### config.mk
export PLATFORM = asap7
export DESIGN_NAME = vec_load_ctrl
export DESIGN_NICKNAME = d
export VERILOG_FILES = /design/src/rtl/vec_load_ctrl.sv
export SDC_FILE = /design/constraint.sdc
export NUM_CORES = 1
export LEC_CHECK = 0
export ABC_AREA = 1
export BUFFER_PORTS_ARGS = -buffer_cell BUFx3_ASAP7_75t_R
export CAP_MARGIN = 20
export CORE_UTILIZATION = 50
export CORNER = TC
export DETAILED_ROUTE_END_ITERATION = 10
export PLACE_DENSITY = 0.7
export SLEW_MARGIN = 5
export SYNTH_ARGS = -nofsm -noshare
export SYNTH_HDL_FRONTEND = slang
export SYNTH_SLANG_ARGS = --single-unit
export TNS_END_PERCENT = 5
### constraint.sdc
# times in ps, capacitances in fF
create_clock -name clk -period 315 [get_ports clk]
set_clock_uncertainty 5 [all_clocks]
set_input_delay 94.5 -clock clk [delete_from_list [all_inputs] [get_ports clk]]
set_output_delay 94.5 -clock clk [all_outputs]
set_load 2 [all_outputs]
### src/rtl/vec_load_ctrl.sv
// Vector immediate load controller: receives framed vectors from a host byte stream,
// stages them in RAM and bursts them into one of K shared-bus buffers, arbitrating with reads.
module vec_load_ctrl #(
  parameter int BITS = 8,
  parameter int N    = 64,
  parameter int K    = 4
) (
  input  logic                 clk,
  input  logic                 rst,
  input  logic [BITS-1:0]      rx_data,
  input  logic                 rx_valid,
  output logic                 rx_ready,
  output logic [BITS-1:0]      buf_in,
  output logic [K-1:0]         buf_set,
  output logic [K-1:0]         buf_en,
  input  logic [K-1:0]         buf_done,
  input  logic                 rd_req,
  input  logic [$clog2(K)-1:0] rd_sel,
  output logic                 rd_gnt,
  output logic [K-1:0]         loaded,
  output logic                 busy,
  output logic                 err
);

  localparam int AW = (N > 1) ? $clog2(N) : 1;
  localparam int TW = $clog2(K);
  localparam logic [BITS:0] K_L = (BITS+1)'(K);
  localparam logic [BITS:0] N_L = (BITS+1)'(N);

  typedef enum logic [2:0] {
    IDLE, GET_LEN, FILL, DISCARD, WAIT_BUS, SET, BURST, WAIT_DONE
  } state_t;

  state_t          state_q, state_d;
  logic [BITS-1:0] tgt_q, tgt_d;
  logic [BITS-1:0] len_q, len_d;
  logic [BITS-1:0] cnt_q, cnt_d;
  logic [K-1:0]    loaded_q, loaded_d;
  logic            err_q, err_d;

  logic [BITS-1:0] mem [N];
  logic [BITS-1:0] rd_data_q;
  logic            wr_en;
  logic [AW-1:0]   rd_addr;

  logic [TW-1:0]   tgt_idx;
  logic            accept;
  logic            last_cnt;
  logic            rd_hits_tgt;
  logic            fsm_owns_tgt;

  assign tgt_idx      = tgt_q[TW-1:0];
  assign rx_ready     = (state_q inside {IDLE, GET_LEN, FILL, DISCARD});
  assign accept       = rx_valid && rx_ready;
  assign last_cnt     = (cnt_q == len_q - 1'b1);
  assign rd_hits_tgt  = (BITS'(rd_sel) == tgt_q);
  assign fsm_owns_tgt = (state_q inside {SET, BURST, WAIT_DONE}) && rd_hits_tgt;

  // Reads never wait on the loader unless they target the buffer being written.
  assign rd_gnt  = rd_req && (int'(rd_sel) < K) && loaded_q[rd_sel] && !fsm_owns_tgt;
  assign buf_en  = rd_gnt ? (K'(1) << rd_sel) : '0;
  assign loaded  = loaded_q;
  assign busy    = (state_q != IDLE);
  assign err     = err_q;

  always_comb begin
    state_d  = state_q;
    tgt_d    = tgt_q;
    len_d    = len_q;
    cnt_d    = cnt_q;
    loaded_d = loaded_q;
    err_d    = 1'b0;
    wr_en    = 1'b0;
    rd_addr  = cnt_q[AW-1:0] + AW'(1);
    buf_set  = '0;
    buf_in   = '0;
    case (state_q)
      IDLE: begin
        if (accept) begin
          tgt_d   = rx_data;
          state_d = GET_LEN;
        end
      end
      GET_LEN: begin
        if (accept) begin
          len_d = rx_data;
          cnt_d = '0;
          if (({1'b0, tgt_q} >= K_L) || ({1'b0, rx_data} > N_L)) begin
            err_d   = 1'b1;
            state_d = (rx_data == '0) ? IDLE : DISCARD;
          end else begin
            state_d = (rx_data == '0) ? WAIT_BUS : FILL;
          end
        end
      end
      FILL: begin
        if (accept) begin
          wr_en = 1'b1;
          cnt_d = cnt_q + 1'b1;
          if (last_cnt) begin
            cnt_d   = '0;
            state_d = WAIT_BUS;
          end
        end
      end
      DISCARD: begin
        if (accept) begin
          cnt_d = cnt_q + 1'b1;
          if (last_cnt) begin
            cnt_d   = '0;
            state_d = IDLE;
          end
        end
      end
      WAIT_BUS: begin
        // loaded[T] drops only on leaving, so an in-flight read of T keeps its grant.
        if (!(rd_gnt && rd_hits_tgt)) begin
          loaded_d[tgt_idx] = 1'b0;
          state_d           = SET;
        end
      end
      SET: begin
        buf_set = K'(1) << tgt_idx;
        buf_in  = len_q;
        rd_addr = '0;
        cnt_d   = '0;
        state_d = (len_q == '0) ? WAIT_DONE : BURST;
      end
      BURST: begin
        buf_in = rd_data_q;
        cnt_d  = cnt_q + 1'b1;
        if (last_cnt) begin
          cnt_d   = '0;
          state_d = WAIT_DONE;
        end
      end
      WAIT_DONE: begin
        if (buf_done[tgt_idx]) begin
          loaded_d[tgt_idx] = 1'b1;
          state_d           = IDLE;
        end
      end
      default: state_d = IDLE;
    endcase
  end

  always_ff @(posedge clk or posedge rst) begin
    if (rst) begin
      state_q  <= IDLE;
      tgt_q    <= '0;
      len_q    <= '0;
      cnt_q    <= '0;
      loaded_q <= '0;
      err_q    <= 1'b0;
    end else begin
      state_q  <= state_d;
      tgt_q    <= tgt_d;
      len_q    <= len_d;
      cnt_q    <= cnt_d;
      loaded_q <= loaded_d;
      err_q    <= err_d;
    end
  end

  // Staging RAM; read address runs one element ahead so BURST is gapless.
  always_ff @(posedge clk) begin
    if (wr_en) begin
      mem[cnt_q[AW-1:0]] <= rx_data;
    end
    rd_data_q <= mem[rd_addr];
  end

endmodule

==> reports/summary.md, run 1 <==
The wire length of the first global-routing pass came out at 15,300 um. The area share of the largest cell type after synthesis is 0.361, and the fill cell total of the finished layout is 4,169. For the core box area, the log shows 836 um2.

The number of antenna diodes in the final layout is 0. The synthesized area per cell is 0.126 um2. Clock latency on the worst-skew pair, taken at its later pin, is 108 ps.

The placed cell count is 3,745, and the die outline width is 31.0 um. Summed over all failing endpoints, the final setup total negative slack is -15,019 ps. Synthesis inferred 552 register bits. For this run, the top clock speed supported by timing is 2240 MHz.

For the number of vias after detailed routing, the log shows 29,600. The flow ran to the end, but the final reports show violations. The remaining antenna violation count after routing is 0. After synthesis, the cell types taking the most area are DFFHQNx1_ASAP7_75t_R, NAND2x1_ASAP7_75t_R, NOR2x1_ASAP7_75t_R.

Fraction of synthesis flops using an asynchronous set or reset pin: 0.0580. The wire length per cell was 2.67 um; the clock-pin slew on the worst setup and hold paths was 18 ps. The maximum fanout encountered on the critical timing path was 4; the total global-route track usage was 0.126. At the end of the flow, the number of nets in the layout was 3,591. Port buffering added 41 buffers.

After detailed routing, the M3 layer carries 5140 um of wire. Leaving out fill and tap cells, the most frequent cells in the layout are NAND2x1_ASAP7_75t_R, DFFHQNx1_ASAP7_75t_R, NOR2x1_ASAP7_75t_R, AO21x1_ASAP7_75t_R, OA21x2_ASAP7_75t_R. After detailed routing, the wire length on M2 is 3870 um. The number of hold-slack violations in the final timing report came out at 0. Number of H-tree levels: 1.

The congestion estimate from routability-driven global placement came to 0.598. The logs give 0.571 for the final core utilization and 636 for the DRC violation total after the first TritonRoute iteration. STA classifies the critical path endpoint as an output pin. The length of routed M4 wiring is 1110 um, and the half-perimeter wire length of the detailed placement result is 7190 um. The library cell used most frequently in the layout, excluding fill and tap cells, is NAND2x1_ASAP7_75t_R.

Worst supply voltage drop on vdd: 12.7 mV. The final reports fail on setup timing. Most instantiated flip-flop cell in the synthesis netlist: DFFHQNx1_ASAP7_75t_R. The warning count from the yosys run is 1, and the starting density of the core is 0.502. The share of cells above drive strength 1 works out to 0.268.

The cell type contributing the most total cell area after synthesis was DFFHQNx1_ASAP7_75t_R. The worst slew margin relative to its limit was 0.566; the number of slew-limit violations in the final report was 0. The final critical path time including I/O delays and setup works out to 447 ps. For the boundary pin count, the log shows 42.

Using the TritonRoute via totals, the vias-per-cell ratio works out to 7.66. The proportion of synthesized chip area in sequential cells was 0.390. For the pin with the worst max-slew slack, the measured transition is 139 ps.

Counting every instance in the synthesized netlist gives 3,321. The worst path setup slack after routing is -132 ps, and the power density over the cells is 21,400 nW/um2. Clock tree synthesis inserted a total of 31 buffers.

Area growth from synthesis to layout: 13.7%. The cell area that synthesis handed to floorplanning was 420 um2. Number of setup violations in the final report: 544. The final layout contains routed wiring with a total length of 10,300 um. The type of origin of the critical path is a register. The number of different library cells used by synthesis comes to 38. The floorplan step set the die height to 31.0 um. The min-delay analysis places its worst path in the category input port to asynchronous set/reset pin.

The run gives 216 ps as the critical path required time. The die area came out at 960 um2. After floorplanning, the core was divided into 107 placement rows. The tree is rooted in a BUFx8_ASAP7_75t_R. TritonCTS built the clock tree. The number of detailed-routing iterations run before antenna repair is 4, and the critical path arrival is 347 ps.

After detailed routing, the number of remaining DRC violations is 0. For the number of sinks on the clock net, the log shows 552. The logs give 3,863 for the non-filler instance count after layout and 3 for the maximum count of clock buffers along a single path. In this run the static leakage power is 0.479 uW. The number of global-route vias before repair was 26,600. Setup repair after global routing could not meet its margin everywhere.

Global routing finished with a remaining overflow of 0. The critical path class is register to output pin. The share of the clock period used by the worst path came out at 1.42. Entering global routing, the biggest net connects 51 pins. Across the run, the number of max-cap violations was 0.
## cell usage after synthesis, types with 16 or more instances
library cell	count
OAI21x1_ASAP7_75t_R	148
NOR2x1_ASAP7_75t_R	425
BUFx3_ASAP7_75t_R	53
DFFASRHQNx1_ASAP7_75t_R	32
XOR2x2_ASAP7_75t_R	16
AO21x1_ASAP7_75t_R	337
DFFHQNx1_ASAP7_75t_R	520
NAND2x2_ASAP7_75t_R	24
NAND2x1_ASAP7_75t_R	598
AND3x1_ASAP7_75t_R	27
INVx1_ASAP7_75t_R	226
AOI211x1_ASAP7_75t_R	16
AOI21x1_ASAP7_75t_R	287
OA21x2_ASAP7_75t_R	337
BUFx2_ASAP7_75t_R	173
## flip-flops by register name (all words and copies together), names as in the netlist
register	cells
err	1
mem	512
cnt_q	8
state_q	3
loaded	4
rd_data_q	8
len_q	8
tgt_q	8
## repair_timing
item / 4_1_cts / 5_1_grt
pin swaps: 62 / 59
gates cloned: 7 / 3
gates resized for setup: 103 / 48
hold buffers: 0 / 0
setup buffers: 29 / 29
setup endpoints to repair: 537 / 557
## path summary, 6_finish.rpt
check                           start            to  slack, ps  depth (start not counted)
min in group clk           rx_data[7]    mem[31][7]         35                          3
max                        state_q[1]     buf_en[0]       -132                          9
min                               rst      tgt_q[7]         12                          3
min reg2reg                mem[31][5]    mem[31][5]         61                          2
max reg2reg                state_q[1]  rd_data_q[3]       -122                         19
max in group asynchronous         rst      cnt_q[4]        249                          3
## report_power, final
| group | internal [uW] | leakage (uW) | total (uW) | switching (uW) |
|---|---|---|---|---|
| combinational | 2520 | 0.343 | 6010 | 3500 |
| clock | 800 | 0.0192 | 1550 | 747 |
| sequential | 2500 | 0.117 | 2670 | 173 |
## area by class of cell
class	count	area (um2)	area share
clock inverters	7	0.875	0.00183
well taps	268	7.81	0.0164
flip-flops and latches	552	164	0.343
inverters	235	10.7	0.0224
clock buffers	48	12.0	0.0251
tie cells	32	1.40	0.00293
multi-input cells	2280	228	0.478
repair buffers	441	52.9	0.111
## per-layer routing
metal | part of all wire | up-vias | track usage
M3 | 0.50 | 1711 | 0.263
M2 | 0.38 | 16500 | 0.307
M1 | - | 11200 | -
M7 | 0 | - | 0
M4 | 0.11 | 118 | 0.0228
M6 | 0 | 0 | 0
M5 | 0.017 | 0 | 0.0168
## stage by stage
stage	hold WS [ps]	instance area (um2)	setup slack (ps)	total power [uW]
global placement	60.3	451	-63.5	8250
global route	11.0	478	-146	10500
floorplan	59.0	424	-29.5	7170
detailed placement	60.1	451	-68.1	8290
finish	12.1	478	-132	10200
CTS	8.36	473	-139	10000
## logic make-up (layout without fill, tap and decap cells)
| logic type | count (synthesis) | in the layout | synth area share |
|---|---|---|---|
| AO/OA/AOI/OAI | 1141 | 1141 | 0.284 |
| AND/OR/NAND/NOR | 1121 | 1122 | 0.243 |
| flip-flops | 552 | 552 | 0.390 |
| buffers and inverters | 489 | 731 | 0.0759 |
| XOR/XNOR | 17 | 17 | 0.00649 |
| other | 1 | 32 | 0.000104 |
## critical path, cell delays in order, from the launching register on
cell and delay [ps]:
DFFASRHQNx1_ASAP7_75t_R 67, BUFx3_ASAP7_75t_R 27, BUFx6f_ASAP7_75t_R 17, AND2x4_ASAP7_75t_R 19, INVx2_ASAP7_75t_R 7, AND5x2_ASAP7_75t_R 37, NOR2x2_ASAP7_75t_R 15, INVx4_ASAP7_75t_R 16
NOR2x1_ASAP7_75t_R 12, BUFx3_ASAP7_75t_R 20
Note: power is estimated with default switching activity, not from simulation.
==> run 2: changes to the inputs <==
PLACE_DENSITY = not set   (was 0.7)
PLACE_DENSITY_LB_ADDON = 0.12   (was not set)
==> run 2 against run 1 <==
The run still ends with setup timing unresolved. Via count decreased by 0.80%. Worst setup slack improved by 12 ps. Hold slack improved by 1.1 ps. Critical path depth did not move. Global-route usage is essentially flat. Clock power grew 6%. Sequential power about the same. Sequential share of layout area barely moved. Core utilization rose by 0.082 points. Cell area up 0.14%. Wire length grew 0.23%. Non-clock buffer count shrank 22. Critical endpoint is now buf_en[3].
==> reports/summary.md, run 2 (synthesized netlist as in run 1, its figures left out) <==
For the area taken by multi-input logic gates, the log shows 228 um2 (about the same). The fill cell total of the finished layout was 4,297 (was 4,169); the wire length per cell was 2.69 um (was 2.67 um). The reported max-cap violation count is 0 (unchanged), and the DRC violation total after the first TritonRoute iteration is 458 (was 636). For the site row count, the log shows 107 (unchanged). The tools report the register share of total power as 0.254 (was 0.261). The worst-margin pin slew is 162 ps (was 139 ps). Setup repair after global routing could not meet its margin everywhere.

The clock-pin slew on the worst setup and hold paths is 17 ps (was 18 ps). The area growth from synthesis to layout is 13.9% (was 13.7%), and the pin count of the biggest net entering global routing is 53 (was 51). The number of slew-limit violations in the final report was 0 (unchanged).

The logs give 3,569 (was 3,591) for the net count reported at finish and 0 (unchanged) for the number of hold-slack violations in the final timing report. The number of buffers added on ports is 41 (unchanged), and the standby leakage power is 0.481 uW (was 0.479 uW). The tools report the number of sinks on the clock net as 552 (unchanged). The run gives 42 (unchanged) as the boundary pin count. The run finished, with violations left. The remaining antenna violation count after routing was 0 (unchanged); the total wire length after detailed routing was 10,300 um (about the same).

The instance area after placement was 450 um2 (was 451 um2); the starting density of the core was 0.502 (unchanged). The tools report the core box area as 836 um2 (unchanged). The tools report the number of buffers created by CTS as 31 (unchanged). The tools report the root buffer cell as BUFx8_ASAP7_75t_R (unchanged). Endpoint kind of the worst setup timing path: an output pin (unchanged). The flip-flop count of the largest register after layout was 512 (unchanged); the antenna diode count was 0 (unchanged). The placed cell count was 3,739 (was 3,745); the switching part of the total power was 0.429 (was 0.432).

The weighted congestion at the end of routability-driven global placement is 0.605 (was 0.598), and the worst path setup slack after routing is -120 ps (was -132 ps). The wire length of the first global-routing pass is 15,200 um (was 15,300 um), and the non-filler instance count after layout is 3,844 (was 3,863). The logs give 164 um2 (unchanged) for the footprint of the flip-flops and latches and 5990 uW (was 5820 uW) for the cell-internal power.

Die height: 31.0 um (unchanged). TritonCTS built the clock tree. The half-perimeter wire length of the detailed placement result is 7110 um (was 7190 um), and the post-route M2 wirelength is 4150 um (was 3870 um). The overall power of the completed layout is 10,500 uW (was 10,200 uW), and the share of cells above drive strength 1 is 0.261 (was 0.268). The class of the tightest hold or removal check is input port to asynchronous set/reset pin (unchanged). The critical path class is register to output pin (unchanged). The power density over the cells came out at 21,900 nW/um2 (was 21,400 nW/um2). The worst slew margin relative to its limit was 0.492 (was 0.566); the number of vias after detailed routing was 29,400 (was 29,600). The beginning of the worst register-to-register path was state_q[1] (unchanged). The maximum fanout encountered on the critical timing path came out at 4 (unchanged).

The worst supply voltage drop on vdd was 8.16 mV (was 12.7 mV); the part of the power in the clock network was 0.157 (was 0.151). The logs give 108 ps (about the same) for the latest clock arrival within the worst-skew pair and 993 um (was 1110 um) for the length of routed M4 wiring. The die outline width was 31.0 um (unchanged); the share of the clock period used by the worst path was 1.38 (was 1.42). The tools report the combinational cell fraction of total power as 0.588 (about the same).

The logs give 0 (unchanged) for the post-detailed-route DRC marker count and 25,900 (was 26,600) for the number of global-route vias before repair. The tools report the total global-route track usage as 0.126 (about the same). Most common library cell in the layout ignoring fill and taps: NAND2x1_ASAP7_75t_R (unchanged).

Top library cells by usage in the layout, fill and taps aside: NAND2x1_ASAP7_75t_R, DFFHQNx1_ASAP7_75t_R, NOR2x1_ASAP7_75t_R, OA21x2_ASAP7_75t_R, AO21x1_ASAP7_75t_R (was NAND2x1_ASAP7_75t_R, DFFHQNx1_ASAP7_75t_R, NOR2x1_ASAP7_75t_R, AO21x1_ASAP7_75t_R, OA21x2_ASAP7_75t_R). The count of hold buffers inserted by post-cts repair was 0 (unchanged). The number of H-tree levels came out at 1 (unchanged). The final critical path time including I/O delays and setup came out at 435 ps (was 447 ps).

The die area came out at 960 um2 (unchanged). The tools report the launch point of the worst path as state_q[0] (was state_q[1]). The highest achievable clock rate was 2300 MHz (was 2240 MHz). Violations in the final reports: setup timing (unchanged). For the wire length on M3, the log shows 5090 um (was 5140 um). The type of origin of the critical path is a register (unchanged).

The tools report the number of detailed-routing iterations run before antenna repair as 6 (was 4). The logs give 4490 uW (was 4420 uW) for the net switching power and 477 (was 544) for the number of setup violations in the final report. The maximum count of clock buffers along a single path is 3 (unchanged).

The tools report the summed area of non-filler cells in the final layout as 478 um2 (about the same). The detailed-route vias per instance came out at 7.64 (was 7.66). The total congestion overflow is 0 (unchanged), and the critical path required time is 216 ps (about the same). For the critical path arrival, the log shows 335 ps (was 347 ps).
[run 2: per-layer routing]
layer,vias up,GRT usage,share of wire
M7,-,0,0
M6,0,0,0
M5,0,0.00990,0.0089
M4,75,0.0177,0.096
M3,1491,0.265,0.49
M2,16600,0.314,0.40
M1,11200,-,-
[run 2: final cells by class]
class                   instances  area share
multi-input cells            2280       0.476
flip-flops and latches        552       0.342
repair buffers                419       0.111
clock buffers                  47      0.0272
inverters                     235      0.0223
well taps                     268      0.0163
tie cells                      32     0.00293
clock inverters                11     0.00201
[run 2: repair_timing]
action                     in CTS  in global routing
pin swaps                      48                 74
resized for setup             112                 68
gates cloned                    9                  9
setup endpoints to repair     477                558
setup buffers                  18                 16
[run 2: power by group through the flow]
stage                     sequential [uW]  combinational, uW  clock (uW)
after floorplan                      2720               4450           0
after global placement               2740               5570           0
after detailed placement             2740               5580           0
after CTS                            2670               5890        1660
after global routing                 2680               6400        1720
final                                2670               6170        1650
[run 2: final timing paths]
path / endpoint / slack (ps) / depth (start not counted)
max: buf_en[3] / -120 / 9
min: tgt_q[2] / 13 / 3
max reg2reg: rd_data_q[0] / -79 / 14
min reg2reg: mem[60][4] / 61 / 2
max in group asynchronous: cnt_q[0] / 248 / 3
min in group clk: mem[22][4] / 35 / 3
[run 2: worst max-delay path, cell delays in order (launching register included)]
cell                     delay [ps]
DFFASRHQNx1_ASAP7_75t_R          61
BUFx3_ASAP7_75t_R                25
BUFx6f_ASAP7_75t_R               18
AND2x4_ASAP7_75t_R               18
INVx2_ASAP7_75t_R                 7
AND5x2_ASAP7_75t_R               37
NOR2x2_ASAP7_75t_R               15
INVx4_ASAP7_75t_R                17
NOR2x2_ASAP7_75t_R               13
BUFx6f_ASAP7_75t_R               18
[run 2: per-stage QoR]
stage	worst slack, ps	TNS (ps)	util	hold slack, ps
final	-120	-7830	0.572	13.2
after global routing	-135	-11915	0.572	12.0
after CTS	-137	-16434	0.565	9.05
after detailed placement	-51.2	-9546	0.539	60.2
after global placement	-50.8	-9781	0.539	60.3
after floorplan	-29.5	-4336	-	59.0
==> run 3: changes to the inputs <==
BUFFER_PORTS_ARGS = not set   (was -buffer_cell BUFx3_ASAP7_75t_R)
DONT_BUFFER_PORTS = 1   (was not set)
RECOVER_POWER = 25   (was not set)
==> run 3 against run 2 <==
Via count is 1.7% higher. Register-to-register slack worse by 21 ps. The flow still finishes with violations (setup timing). Non-clock buffer count is 13 higher. Critical endpoint is now buf_en[2]. Critical path type unchanged. Largest power group unchanged.
==> reports/summary.md, run 3 (synthesized netlist as in run 1, its figures left out) <==
The run finished, with violations left. Violations in the final reports: setup timing (unchanged). The logs give 3,582 (was 3,569) for the net count reported at finish and 164 um2 (unchanged) for the footprint of the flip-flops and latches.

The logs give 0.603 (was 0.605) for the weighted congestion at the end of routability-driven global placement and 0 (unchanged) for the antenna diode count. The number of detailed-routing iterations run before antenna repair came out at 4 (was 6). The tools report the worst slew margin relative to its limit as 0.496 (was 0.492). Critical Path, Cell by Cell: BUFx6f -> BUFx6f -> AND2x4 -> INVx2 -> AND5x2 -> NOR2x2 -> INVx4 -> NOR2x2 (was BUFx3 -> BUFx6f -> AND2x4 -> INVx2 -> AND5x2 -> NOR2x2 -> INVx4 -> NOR2x2 -> BUFx6f). The run gives 107 ps (was 108 ps) as the latest clock arrival within the worst-skew pair. The tools report the standby leakage power as 0.482 uW (was 0.481 uW). Share of the clock period used by the worst path: 1.36 (was 1.38).

The tools report the root buffer cell as BUFx8_ASAP7_75t_R (unchanged). The wire length per cell is 2.78 um (was 2.69 um), and the power density over the cells is 22,400 nW/um2 (was 21,900 nW/um2). The worst-margin pin slew was 161 ps (was 162 ps). The critical path arrival came out at 328 ps (was 335 ps). The number of slew-limit violations in the final report came out at 0 (unchanged).

The number of vias after detailed routing was 29,800 (was 29,400); the total wire length after detailed routing was 10,700 um (was 10,300 um). The total congestion overflow was 0 (unchanged); the register share of total power was 0.247 (was 0.254). The logs give 107 (unchanged) for the site row count and 4,237 (was 4,297) for the fill cell total of the finished layout. Gate family responsible for the most delay along the worst path: simple AND/OR/NAND/NOR gates (was buffers and inverters).

The logs give 0.575 (was 0.572) for the final core utilization and 15,500 um (was 15,200 um) for the wire length of the first global-routing pass. The overall power of the completed layout is 10,800 uW (was 10,500 uW). The number of global-route vias before repair was 26,200 (was 25,900). The starting density of the core was 0.502 (unchanged). The library cell contributing the largest single delay on the critical path is DFFASRHQNx1_ASAP7_75t_R (unchanged). Number of sinks on the clock net: 552 (unchanged). The run gives 0 (unchanged) as the number of hold-slack violations in the final timing report. For the cell-internal power, the log shows 6260 uW (was 5990 uW). The half-perimeter wire length of the detailed placement result is 6850 um (was 7110 um). The post-detailed-route DRC marker count is 0 (unchanged), and the total buffers and inverters traversed by the critical path is 4 (was 5). The beginning of the worst register-to-register path was state_q[1] (unchanged).

The final critical path time including I/O delays and setup was 427 ps (was 435 ps). The terminating pin of the worst hold path was mem[63][4]. The worst supply voltage drop on vdd was 8.52 mV (was 8.16 mV); the total global-route track usage was 0.129 (was 0.126). The switching part of the total power came out at 0.420 (was 0.429). The run gives 0.594 (was 0.588) as the combinational cell fraction of total power. Setup repair after global routing could not meet its margin everywhere. Register-to-register setup slack: -100 ps (was -79 ps).

The area taken by multi-input logic gates came out at 229 um2 (was 228 um2). The type of origin of the critical path was a register (unchanged). The tools report the endpoint kind of the worst setup timing path as an output pin (unchanged). The instance count along the most critical hold path came out at 1. The origin of the worst min-delay path was rx_data[4]. The detailed-route vias per instance is 7.74 (was 7.64). Top library cells by usage in the layout, fill and taps aside: NAND2x1_ASAP7_75t_R, DFFHQNx1_ASAP7_75t_R, NOR2x1_ASAP7_75t_R, AO21x1_ASAP7_75t_R, OA21x2_ASAP7_75t_R (was NAND2x1_ASAP7_75t_R, DFFHQNx1_ASAP7_75t_R, NOR2x1_ASAP7_75t_R, OA21x2_ASAP7_75t_R, AO21x1_ASAP7_75t_R).

Clock-pin slew on the worst setup and hold paths: 19 ps (was 17 ps). The critical path class is register to output pin (unchanged). TritonCTS built the clock tree. Delay contributed by the slowest stage of the critical path: 63 ps (was 61 ps). The number of buffers added on ports is 0 (was 41), and the area growth from synthesis to layout is 14.6% (was 13.9%). Most common library cell in the layout ignoring fill and taps: NAND2x1_ASAP7_75t_R (unchanged). For the DRC violation total after the first TritonRoute iteration, the log shows 509 (was 458). The die outline width is 31.0 um (unchanged), and the die area is 960 um2 (unchanged). The critical path required time is 216 ps (about the same).

The endpoint of the worst register-to-register path is rd_data_q[5] (was rd_data_q[0]). Reported max-cap violation count: 0 (unchanged). The number of buffers created by CTS is 31 (unchanged).

The number of H-tree levels was 1 (unchanged). The core box area is 836 um2 (unchanged). The highest achievable clock rate was 2340 MHz (was 2300 MHz); the net switching power was 4540 uW (was 4490 uW). The maximum count of clock buffers along a single path was 3 (unchanged). The class of the tightest hold or removal check was input port to register (was input port to asynchronous set/reset pin). The tools report the pin count of the biggest net entering global routing as 46 (was 53).

The remaining antenna violation count after routing came out at 0 (unchanged). The flip-flop count of the largest register after layout was 512 (unchanged); the part of the power in the clock network was 0.158 (was 0.157). The run gives -112 ps (was -120 ps) as the worst path setup slack after routing. The run gives 42 (unchanged) as the boundary pin count. The worst reg-to-reg path cell count was 16 (was 14). The die height was 31.0 um (unchanged); the maximum fanout encountered on the critical timing path was 4 (unchanged). The number of setup violations in the final report was 553 (was 477); the share of cells above drive strength 1 was 0.270 (was 0.261).
run 3: changes by cell type in the layout (fill, tap and decap cells not counted), sizes merged:
cell / previous run / this run
INV: 246 / 242
BUF: 466 / 482
run 3: repair_timing:
item,CTS,global route
setup buffers,48,61
hold buffers,13,1
setup endpoints to repair,553,554
hold endpoints to repair,136,3
cloned,3,10
pin swaps,89,107
resized for setup,109,86
run 3: layer usage:
metal	track usage	up-vias	wire length, um
M1	-	11200	-
M2	0.323	16800	4240
M3	0.265	1670	5210
M4	0.0214	122	1080
M5	0.0159	2	183
M6	0	0	2
M7	0	-	0
run 3: metrics by stage:
step	cell area [um2]	hold WS, ps	instances	TNS [ps]	setup slack (ps)
after floorplan	424	59.0	3352	-4336	-29.5
after global placement	443	60.3	3669	-15391	-75.0
after detailed placement	443	60.2	3669	-15436	-77.2
after CTS	470	0.122	3790	-14930	-121
after global routing	481	1.46	3856	-25269	-123
final	481	5.09	3856	-22744	-112
run 3: how the worst max path moves through the flow:
| stage | cells past startpoint | end | from | slack, ps |
|---|---|---|---|---|
| global placement | 12 | rd_data_q[5] | cnt_q[0] | -75 |
| finish | 8 | buf_en[2] | state_q[1] | -112 |
| detailed placement | 12 | rd_data_q[5] | cnt_q[0] | -77 |
| CTS | 7 | buf_en[2] | tgt_q[7] | -121 |
| floorplan | 12 | rd_data_q[3] | state_q[2] | -30 |
| global route | 8 | buf_en[2] | state_q[1] | -123 |
run 3: cell type report:
type,count,area share
clock buffers,50,0.0291
tie cells,32,0.00291
multi-input cells,2280,0.476
well taps,268,0.0162
flip-flops and latches,552,0.340
inverters,235,0.0222
repair buffers,432,0.112
clock inverters,7,0.00121
run 3: power groups by stage:
stage	clock network, uW	logic (uW)	registers, uW
final	1710	6420	2670
after global routing	1770	6650	2680
after CTS	1710	5940	2680
after detailed placement	0	5510	2750
after global placement	0	5490	2750
after floorplan	0	4450	2720
run 3: worst reg2reg max path: stages, from the launching register on:
cell and delay, ps:
DFFASRHQNx1_ASAP7_75t_R 63, BUFx6f_ASAP7_75t_R 25, BUFx12f_ASAP7_75t_R 18, NAND2x2_ASAP7_75t_R 19, BUFx6f_ASAP7_75t_R 22, OAI21x1_ASAP7_75t_R 21, BUFx10_ASAP7_75t_R 34, BUFx6f_ASAP7_75t_R 26
BUFx12f_ASAP7_75t_R 20, BUFx12f_ASAP7_75t_R 19, NOR2x2_ASAP7_75t_R 9, OAI21x1_ASAP7_75t_R 13, AOI21x1_ASAP7_75t_R 20, OAI21x1_ASAP7_75t_R 15, AOI21x1_ASAP7_75t_R 22, OAI21x1_ASAP7_75t_R 25
NAND2x1_ASAP7_75t_R 22
